## src/rtl/uart_rx_core.sv

```systemverilog
// uart_rx_core: single-clock UART receiver with internal bit timing.
// Bytes leave through valid/ready; errors are one-cycle pulses.
//
// Ports:
//   clk_in      system clock, posedge
//   reset_n     asynchronous active-low reset
//   DIV_FACTOR  clk_in cycles per bit (values below 4 act as 4)
//   rx_in       asynchronous serial line, idle high
//   rx_data     received byte, zero-extended when DATA_BITS < 8
//   rx_valid    rx_data holds an undelivered byte
//   rx_ready    consumer takes the byte when rx_valid && rx_ready
//   frame_err   pulse: stop bit sampled low
//   parity_err  pulse: parity mismatch
//   overrun_err pulse: good byte dropped, previous one still pending
//   busy        receiver is inside a frame
module uart_rx_core #(
    parameter int DATA_BITS  = 8,
    parameter bit PARITY_EN  = 1'b0,
    parameter bit PARITY_ODD = 1'b0
) (
    input  logic        clk_in,
    input  logic        reset_n,
    input  logic [31:0] DIV_FACTOR,
    input  logic        rx_in,
    output logic [7:0]  rx_data,
    output logic        rx_valid,
    input  logic        rx_ready,
    output logic        frame_err,
    output logic        parity_err,
    output logic        overrun_err,
    output logic        busy
);

    typedef enum logic [2:0] {
        IDLE,
        START,
        DATA,
        PARITY,
        STOP
    } state_t;

    localparam logic [3:0] LAST_BIT = 4'(DATA_BITS - 1);

    state_t               state;
    logic                 sync1;
    logic                 sync2;
    logic                 rx_d;
    logic [31:0]          div_q;
    logic [31:0]          cnt;
    logic [3:0]           bit_idx;
    logic [DATA_BITS-1:0] shift;
    logic                 par_bad;

    logic                 start_edge;
    logic [31:0]          div_clamp;
    logic [31:0]          half_m1;
    logic [31:0]          full_m1;
    logic [7:0]           shift_ext;

    // Falling edge seen after the synchronizer; a line held low
    // can never look like a fresh edge.
    assign start_edge = ~sync2 & rx_d;
    assign div_clamp  = (DIV_FACTOR < 32'd4) ? 32'd4 : DIV_FACTOR;
    assign half_m1    = (div_q >> 1) - 32'd1;
    assign full_m1    = div_q - 32'd1;

    always_comb begin
        shift_ext = '0;
        shift_ext[DATA_BITS-1:0] = shift;
    end

    always_ff @(posedge clk_in or negedge reset_n) begin
        if (!reset_n) begin
            sync1 <= 1'b1;
            sync2 <= 1'b1;
            rx_d  <= 1'b1;
        end else begin
            sync1 <= rx_in;
            sync2 <= sync1;
            rx_d  <= sync2;
        end
    end

    always_ff @(posedge clk_in or negedge reset_n) begin
        if (!reset_n) begin
            state       <= IDLE;
            div_q       <= '0;
            cnt         <= '0;
            bit_idx     <= '0;
            shift       <= '0;
            par_bad     <= 1'b0;
            rx_data     <= '0;
            rx_valid    <= 1'b0;
            frame_err   <= 1'b0;
            parity_err  <= 1'b0;
            overrun_err <= 1'b0;
            busy        <= 1'b0;
        end else begin
            frame_err   <= 1'b0;
            parity_err  <= 1'b0;
            overrun_err <= 1'b0;
            if (rx_valid && rx_ready) begin
                rx_valid <= 1'b0;
            end

            unique case (state)
                IDLE: begin
                    if (start_edge) begin
                        div_q   <= div_clamp;
                        cnt     <= '0;
                        bit_idx <= '0;
                        par_bad <= 1'b0;
                        state   <= START;
                        busy    <= 1'b1;
                    end
                end

                START: begin
                    if (cnt == half_m1) begin
                        cnt <= '0;
                        if (sync2) begin
                            state <= IDLE;
                            busy  <= 1'b0;
                        end else begin
                            state <= DATA;
                        end
                    end else begin
                        cnt <= cnt + 32'd1;
                    end
                end

                DATA: begin
                    if (cnt == full_m1) begin
                        cnt <= '0;
                        // LSB first: new bit enters at the top
                        if (DATA_BITS > 1) begin
                            shift <= {sync2, shift[DATA_BITS-1:1]};
                        end else begin
                            shift <= DATA_BITS'(sync2);
                        end
                        if (bit_idx == LAST_BIT) begin
                            bit_idx <= '0;
                            if (PARITY_EN) begin
                                state <= PARITY;
                            end else begin
                                state <= STOP;
                            end
                        end else begin
                            bit_idx <= bit_idx + 4'd1;
                        end
                    end else begin
                        cnt <= cnt + 32'd1;
                    end
                end

                PARITY: begin
                    if (cnt == full_m1) begin
                        cnt     <= '0;
                        par_bad <= (sync2 != ((^shift) ^ PARITY_ODD));
                        state   <= STOP;
                    end else begin
                        cnt <= cnt + 32'd1;
                    end
                end

                STOP: begin
                    if (cnt == full_m1) begin
                        cnt   <= '0;
                        state <= IDLE;
                        busy  <= 1'b0;
                        if (!sync2) begin
                            frame_err <= 1'b1;
                        end else if (par_bad) begin
                            parity_err <= 1'b1;
                        end else if (rx_valid && !rx_ready) begin
                            overrun_err <= 1'b1;
                        end else begin
                            // also covers a same-cycle accept
                            rx_data  <= shift_ext;
                            rx_valid <= 1'b1;
                        end
                    end else begin
                        cnt <= cnt + 32'd1;
                    end
                end

                default: begin
                    state <= IDLE;
                    busy  <= 1'b0;
                end
            endcase
        end
    end

endmodule

```

## config.mk

```make
export PLATFORM = ihp-sg13g2
export DESIGN_NAME = uart_rx_core
export DESIGN_NICKNAME = d
export VERILOG_FILES = /design/src/rtl/uart_rx_core.sv
export SDC_FILE = /design/constraint.sdc
export NUM_CORES = 1
export LEC_CHECK = 0
export BUFFER_PORTS_ARGS = -buffer_cell sg13g2_buf_2
export CORE_ASPECT_RATIO = 0.8
export CORE_UTILIZATION = 45
export CTS_CLUSTER_DIAMETER = 40
export CTS_CLUSTER_SIZE = 8
export DETAILED_ROUTE_END_ITERATION = 10
export PLACE_DENSITY = 0.67
export SLEW_MARGIN = 0
export SYNTH_ARGS = -nofsm -noshare
export SYNTH_HDL_FRONTEND = slang
export SYNTH_SLANG_ARGS = --single-unit
```

## constraint.sdc

```tcl
create_clock -name clk_in -period 4 [get_ports clk_in]
set_input_delay 0.2 -clock clk_in [delete_from_list [all_inputs] [get_ports clk_in]]
set_output_delay 0.2 -clock clk_in [all_outputs]
set_load 0.02 [all_outputs]
```

==> impl_summary.log, run 1 <==
INFO  metric place.gp.congestion = around 0.49
INFO  metric initialDrtViolationCount = around 370
INFO  metric achievable-frequency = about 0.34 GHz
INFO  metric finalSetupTns = 0 ns
INFO  metric floorplan.core_area = about 26,000 µm²
INFO  metric final-setup-viol-count = 0
INFO  metric fp.dieH = 182 µm
INFO  metric hold_class = in2reg
INFO  metric crit_path_max_fanout = 8
INFO  metric cts-buffers-inserted = 17
INFO  metric seqCellArea = around 4700 µm²
INFO  metric tritoncts_num_sinks = 96
INFO  metric synthesis.area = 12,200 µm²
INFO  metric largest_buffer_count_on_any_clock_path = 2
INFO  metric die_width = 219 µm
INFO  metric mostFrequentLayoutCell = dfrbpq_1
INFO  metric power_per_cell_area = 256 nW/µm²
INFO  metric dr_total_vias = between 5,000 and 6,000
INFO  metric path_clk_slew = 0.03 ns
INFO  metric leak_pwr = roughly 900 nW
INFO  metric cts_hold_buffers = 1
INFO  metric dp_hpwl = roughly 20,000 µm
INFO  metric first_global_vias = between 5,000 and 6,000
INFO  metric worstSkewPairLatency = ~0.30 ns
INFO  metric port_buffers = 48
INFO  metric timing.critical_path.required = 4.18 ns
INFO  metric timing_worst_slew_pin_value = roughly 0.5 ns
INFO  metric synthesis.area_per_instance = 15.5 µm²
INFO  metric grt_pass1_wl = between 30,000 and 40,000 µm
INFO  metric timing_worst_setup_path_type = reg2reg
INFO  metric clock_tree.root_cell = buf_8
INFO  metric multi_input_area = 6520 µm²
INFO  metric grt_util_all_layers = about 8.6%
INFO  metric cts.htree.levels = 4
INFO  metric pins_over_their_fanout_limit = 1
INFO  metric postRouteAntennaNets = 0
INFO  metric layout-area-overhead-vs-synth = 6.25%
INFO  metric route.detailed.wl_per_inst = 30.3 µm
INFO  metric synthesis.nets = between 800 and 900
INFO  metric violations = fanout limit
INFO  metric tritoncts = done
INFO  metric synthDominantCellAreaShare = between 30% and 40%
INFO  metric finalMaxSlewViolations = 0
INFO  metric place_area = between 10,000 and 15,000 µm²
INFO  metric initial_core_util = 46.3%
INFO  metric power = 3.32 mW
INFO  metric cap_violations = 0
INFO  metric worst_ep_arrival_time = 3.09 ns
INFO  metric slew_headroom = 79.5%
INFO  metric finish.instance_area = between 10,000 and 15,000 µm²
INFO  metric grt_setup_unrepaired = false
INFO  metric finalNetCount = approximately 850
INFO  metric ys_types = 33
INFO  metric timing.clock.skew = 0.00467 ns
INFO  metric dieArea = between 30,000 and 40,000 µm²
INFO  metric setup.worst_path.end_class = register
INFO  metric grt_start_max_net_pins = 17
INFO  metric post-route-period-util = between 70% and 80%
INFO  metric filler_cell_count = between 1,500 and 2,000
INFO  metric drt-total-wl = between 20,000 and 25,000 µm
INFO  metric num_antenna_cells = 0
INFO  metric grt_overflow = 0
INFO  metric placementRows = 38
INFO  metric ys_seq_elements = between 90 and 100
INFO  metric worst_case_vdd_ir_drop = 9.53 mV
INFO  metric antenna_found_initial = 0
INFO  metric synthDominantAreaCellType = dfrbpq_1
INFO  metric num_io_pins = between 40 and 50
INFO  metric drc = 0
INFO  metric dr.pass1.iters = 4
INFO  metric tap_cells = 0
INFO  metric layout_common_cells = dfrbpq_1 (96), nor2_1 (60), xnor2_1 (57), mux2_1 (54), buf_1 (54)
INFO  metric syn_inst = 786
INFO  metric drive_gt1_share = a little under a tenth
INFO  metric vias_per_cell = 7.00
INFO  metric final.min_clock_period = just under 3 ns
INFO  metric cp-start-kind = register
INFO  metric status = finished, violations left
INFO  metric cts_post_setup_buffers_inserted = 0
INFO  metric synth.area.top_cells = dfrbpq_1 (39%), mux2_1 (8.0%), xnor2_1 (6.8%)
INFO  metric report.final.hold_viol_count = 0
INFO  metric yosysWarnings = 1
INFO  metric post_cts_resized = 0
INFO  metric synth.yosys.seq_area_share = between 30% and 40%
==> per-stage QoR <==
stage                     hold slack (ns)  std cells  setup slack (ns)  utilization [%]
after detailed placement            0.188        798              1.14             46.3
after global placement              0.190        798              1.30             46.3
after floorplan                     0.184        786              1.91                -
final                              0.0720        816              1.09             49.2
after global routing               0.0450        816             0.805             49.2
after CTS                          0.0402        816              1.13             49.2
==> critical path: stages (launching register included) <==
cell and delay [ns]:
dfrbpq_1 0.24, nor4_1 0.38, nand4_1 0.41, buf_1 0.22
buf_1 0.16, nor4_1 0.19, or4_1 0.15, o21ai_1 0.07
nor4_1 0.21, nand3_1 0.13, nand4_1 0.18, buf_1 0.19
buf_1 0.18, nor2_1 0.07
==> cells by family after synthesis <==
| group | Yosys count | synth area share, % |
|---|---|---|
| xor+xnor | 88 | 10.5 |
| compound gates | 82 | 6.86 |
| buf+inv | 115 | 7.93 |
| mux | 54 | 8.04 |
| flops | 96 | 38.6 |
| simple gates | 351 | 28.1 |
==> Yosys cell counts <==
master    count
dfrbpq_1     96
buf_1        61
nor2_1       60
xnor2_1      57
mux2_1       54
nand2_1      42
o21ai_1      37
nand4_1      32
xor2_1       31
nand3_1      30
nor3_1       30
nor4_1       30
inv_1        25
a21oi_1      21
nor2b_1      19
and2_1       18
nand2b_1     17
buf_2        15
and4_1       14
or2_1        13
a221oi_1     11
buf_4        11
nand3b_1     11
and3_1       10
a22oi_1       8
or3_1         8
or4_1         8
nor4_2        6
a21o_1        5
buf_8         2
nor3_2        2
buf_16        1
nand2_2       1
==> power breakdown <==
part | switching (mW) | internal (mW) | total, mW
logic | 0.424 | 0.352 | 0.776
registers | 0.158 | 1.50 | 1.66
clock network | 0.284 | 0.598 | 0.883
total | 0.866 | 2.45 | 3.32
==> final cells by class <==
class                           instances  share of cell area [%]
Timing Repair Buffer                  103                    6.51
Sequential cell                        96                    36.3
Inverter                               25                    1.05
Multi-Input combinational cell        575                    50.4
Clock buffer                           17                    5.78
==> state kept, by name (all words and copies together), names as in the netlist <==
name / cells
sync1: 1
div_q: 32
cnt: 32
rx_data: 8
state: 3
rx_valid: 1
busy: 1
frame_err: 1
par_bad: 1
sync2: 1
shift: 8
overrun_err: 1
rx_d: 1
parity_err: 1
bit_idx: 4
==> worst paths after layout <==
path	endpoint	cells past startpoint	slack [ns]	startpoint
min in group asynchronous	div_q[6]$_DFFE_PN0P_	1	0.15	reset_n
max reg2reg	cnt[13]$_DFFE_PN0P_	13	1.09	div_q[2]$_DFFE_PN0P_
min	div_q[17]$_DFFE_PN0P_	3	0.07	DIV_FACTOR[17]
max in group asynchronous	rx_data[2]$_DFFE_PN0P_	5	2.87	reset_n
min reg2reg	sync2$_DFF_PN1_	0	0.19	sync1$_DFF_PN1_
max	cnt[13]$_DFFE_PN0P_	13	1.09	div_q[2]$_DFFE_PN0P_
==> routing by layer <==
layer   up-vias  track usage (%)  wire length, µm
Metal5        -            0.131               92
Metal4        7            0.176             1090
Metal3      186             14.9            12000
Metal1     2863                -                -
Metal2     2655             19.4            11500
No activity file was read; power rests on OpenSTA's default activity.
==> run 2, diff against run 1 <==
--- a/config.mk
+++ b/config.mk
@@ -5,13 +5,14 @@
 export SDC_FILE = /design/constraint.sdc
 export NUM_CORES = 1
 export LEC_CHECK = 0
+export ABC_AREA = 1
 export BUFFER_PORTS_ARGS = -buffer_cell sg13g2_buf_2
 export CORE_ASPECT_RATIO = 0.8
 export CORE_UTILIZATION = 45
 export CTS_CLUSTER_DIAMETER = 40
 export CTS_CLUSTER_SIZE = 8
 export DETAILED_ROUTE_END_ITERATION = 10
-export PLACE_DENSITY = 0.67
+export PLACE_DENSITY = 0.7
 export SLEW_MARGIN = 0
 export SYNTH_ARGS = -nofsm -noshare
 export SYNTH_HDL_FRONTEND = slang
==> constraint.sdc (replaced) <==
create_clock -name clk_in -period 2.34 [get_ports clk_in]
set_input_delay 0.117 -clock clk_in [delete_from_list [all_inputs] [get_ports clk_in]]
set_output_delay 0.117 -clock clk_in [all_outputs]
set_load 0.02 [all_outputs]
==> run 2 against run 1 <==
The run ends with fanout limit, setup timing unresolved. Setup slack worse by 1.7 ns. Sequential share of layout area down 4.5 points. Clock power grew 71%. Critical path type unchanged. Largest cell class unchanged.
==> impl_summary.log, run 2 <==
INFO  metric status = finished, violations left
INFO  metric violations = fanout limit, setup timing
INFO  metric internal_power_summed_over_all_cells = 4.54 mW
INFO  metric first_global_vias = about 6,200
INFO  metric initialDrtViolationCount = 261
INFO  metric p_sw = between 1.5 and 2 mW
INFO  metric ys_seq_elements = 96
INFO  metric ys_dominant_reg_cell = dfrbpq_1
INFO  metric timing.critical_path.required = 2.52 ns
INFO  metric hold_class = in2reg
INFO  metric drc = 0
INFO  metric cp-start-kind = register
INFO  metric antenna_found_initial = 0
INFO  metric tritoncts_num_sinks = 96
INFO  metric num_io_pins = 49
INFO  metric finalSetupTns = -30.75 ns
INFO  metric final-setup-viol-count = 61
INFO  metric power.share.combinational = roughly 29%
INFO  metric final.min_clock_period = around 2.9 ns
INFO  metric yosysWarnings = 1
INFO  metric grt_util_all_layers = around 8.6%
INFO  metric drive_gt1_share = 19.8%
INFO  metric grt_setup_unrepaired = true
INFO  metric power.share.clock = between 20% and 30%
INFO  metric cell_with_the_most_instances_after_synthesis = nand2_1
INFO  metric largest_buffer_count_on_any_clock_path = 2
INFO  metric syn_inst = between 800 and 900
INFO  metric worst_ep_arrival_time = between 3 and 4 ns
INFO  metric ff2ff_setup_slack = -0.56 ns
INFO  metric dp_hpwl = ~18,000 µm
INFO  metric synthDominantCellAreaShare = around 41%
INFO  metric clock_tree.root_cell = buf_8
INFO  metric synthesis.area = around 11,000 µm²
INFO  metric seqCellArea = ~4700 µm²
INFO  metric reg.largest.list = cnt (32), div_q (32)
INFO  metric setup.worst_path.end_class = register
INFO  metric grt_start_max_net_pins = 17
INFO  metric filler_cell_count = roughly 1,400
INFO  metric mostFrequentLayoutCell = buf_1
INFO  metric multi_input_area = roughly 6100 µm²
INFO  metric dr.pass1.iters = 4
INFO  metric initial_core_util = approximately 46%
INFO  metric dieArea = 37,700 µm²
INFO  metric drt-total-wl = 23,500 µm
INFO  metric leak_pwr = 712 nW
INFO  metric grt_overflow = 0
INFO  metric timing_worst_setup_path_type = reg2reg
INFO  metric layout-area-overhead-vs-synth = 30.3%
INFO  metric ys_types = 31
INFO  metric finalMaxSlewViolations = 0
INFO  metric post-route-worst-setup-slack = -0.560 ns
INFO  metric layout_common_cells = buf_1 (199), nand2_1 (123), inv_1 (102), dfrbpq_1 (95), nor2_1 (84)
INFO  metric finalNetCount = about 1,100
INFO  metric synthesis.area_per_instance = about 14 µm²
INFO  metric power_per_cell_area = roughly 420 nW/µm²
INFO  metric ys_top_cells_by_count = nand2_1 (145), nor2_1 (103), inv_1 (102)
INFO  metric cts-buffers-inserted = 17
INFO  metric worstSkewPairLatency = about 0.30 ns
INFO  metric cap_violations = 0
INFO  metric sw_frac_of_total = 26.9%
INFO  metric floorplan.core_area = 24,800 µm²
INFO  metric port_buffers = 48
INFO  metric final-instance-count-excl-fill = 1,111
INFO  metric tritoncts = done
INFO  metric worst_case_vdd_ir_drop = between 15 and 20 mV
INFO  metric pins_over_their_fanout_limit = 1
INFO  metric crit_path_max_fanout = 5
INFO  metric grt_pass1_wl = 37,600 µm
INFO  metric achievable-frequency = ~0.34 GHz
INFO  metric tap_cells = 0
INFO  metric slew_headroom = a little under nine tenths
INFO  metric postRouteAntennaNets = 0
INFO  metric power_frac_seq = between 40% and 50%
INFO  metric vias_per_cell = between 5 and 6
INFO  metric path_clk_slew = roughly 0.030 ns
INFO  metric route.detailed.wl_per_inst = roughly 21 µm
INFO  metric placementRows = 37
INFO  metric num_antenna_cells = 0
INFO  metric fp.dieH = 177 µm
INFO  metric dr_total_vias = approximately 6,100
INFO  metric report.final.hold_viol_count = 0
INFO  metric place_inst = 1,053
INFO  metric synth.area.top_cells = dfrbpq_1 (41%), xnor2_1 (10%), nand2_1 (9.3%)
INFO  metric synthesis.nets = 865
INFO  metric synth.yosys.seq_area_share = 41.4%
INFO  metric post-route-period-util = 124%
INFO  metric die_width = approximately 210 µm
INFO  metric cts.htree.levels = 4
INFO  metric timing.clock.skew = between 0.007 and 0.008 ns
INFO  metric timing_worst_slew_pin_value = approximately 0.36 ns
INFO  metric synthDominantAreaCellType = dfrbpq_1
INFO  metric place.gp.congestion = between 0.4 and 0.5
[run 2: cell types whose count changed after synthesis, sizes merged, moves of 22 or more]
cell,delta
nand2,+108
inv,+80
buf,-59
nor2,+51
mux2,-47
nor4,-25
xor2,-24
nand3,+22
[run 2: cell families (layout without fill, tap and decap cells)]
logic type	count (synthesis)	count (layout)	share of synthesized area, %
compound gates	81	81	6.59
mux	7	7	1.12
xor+xnor	85	85	10.9
flops	96	96	41.4
buf+inv	136	418	8.08
simple gates	424	424	32.0
[run 2: metrics by stage]
| stage | total power, mW | area, µm² | hold WS, ns | util [%] | worst slack, ns |
|---|---|---|---|---|---|
| after floorplan | 4.04 | 11600 | 0.168 | - | -0.452 |
| after global placement | 4.56 | 13300 | 0.186 | 53.6 | -0.478 |
| after detailed placement | 4.60 | 13300 | 0.186 | 53.6 | -0.540 |
| after CTS | 6.16 | 14600 | 0.000279 | 59.0 | -0.454 |
| after global routing | 6.55 | 14800 | 0.000864 | 59.8 | -0.815 |
| final | 6.21 | 14800 | 0.0118 | 59.8 | -0.560 |
[run 2: area by class of cell]
class | count | area share (%)
sequential | 96 | 31.8
inverter | 105 | 3.90
timing repair buffer | 296 | 18.1
multi-input combinational | 597 | 41.2
clock buffer | 17 | 5.06
[run 2: critical path: stages, from the launching register on]
cell,delay [ns]
dfrbpq_1,0.18
nor2_2,0.08
nand4_1,0.16
buf_1,0.11
buf_2,0.10
nor4_1,0.11
buf_2,0.12
nand3_1,0.12
nand2_1,0.07
nand2_1,0.05
nand2_1,0.03
nor2b_1,0.10
nand2_1,0.08
nor2b_2,0.08
nand3_1,0.13
nor3_2,0.13
nand3_1,0.11
nor3_2,0.09
nand4_1,0.19
nor2_2,0.09
nand3_1,0.10
buf_4,0.11
nor3_2,0.12
nand2_2,0.14
buf_8,0.11
nor2_2,0.05
a21oi_1,0.03
[run 2: path summary, 6_finish.rpt]
check / startpoint / to / depth (start not counted)
setup / recovery: div_q[1]$_DFFE_PN0P_ / rx_data[1]$_DFFE_PN0P_ / 26
hold / removal: DIV_FACTOR[14] / div_q[14]$_DFFE_PN0P_ / 3
setup reg to reg: div_q[1]$_DFFE_PN0P_ / rx_data[1]$_DFFE_PN0P_ / 26
hold reg to reg: sync1$_DFF_PN1_ / sync2$_DFF_PN1_ / 0
max in group asynchronous: reset_n / div_q[10]$_DFFE_PN0P_ / 4
min in group asynchronous: reset_n / par_bad$_DFFE_PN0P_ / 1
[run 2: metal layers]
metal	wire length (µm)	global-route usage, %	up-vias	part of all wire (%)
Metal5	29	0	-	0.12
Metal4	514	0.0832	4	2.2
Metal3	10500	14.0	107	45
Metal2	12500	21.2	2680	53
Metal1	-	-	3289	-
[run 2: timing repair]
item                                   in CTS  in global routing
pin swaps                                  17                 25
hold buffers                                5                  1
gates resized for setup                    50                 28
endpoints found under the hold margin       5                  1
setup endpoints to repair                  61                 61
setup buffers                              31                 10
[run 2: power by group through the flow]
stage	Clock, mW	Combinational (mW)	Sequential (mW)
after CTS	1.53	1.75	2.88
final	1.51	1.81	2.89
after detailed placement	0	1.70	2.90
after global routing	1.60	2.03	2.92
after floorplan	0	1.18	2.86
after global placement	0	1.67	2.89
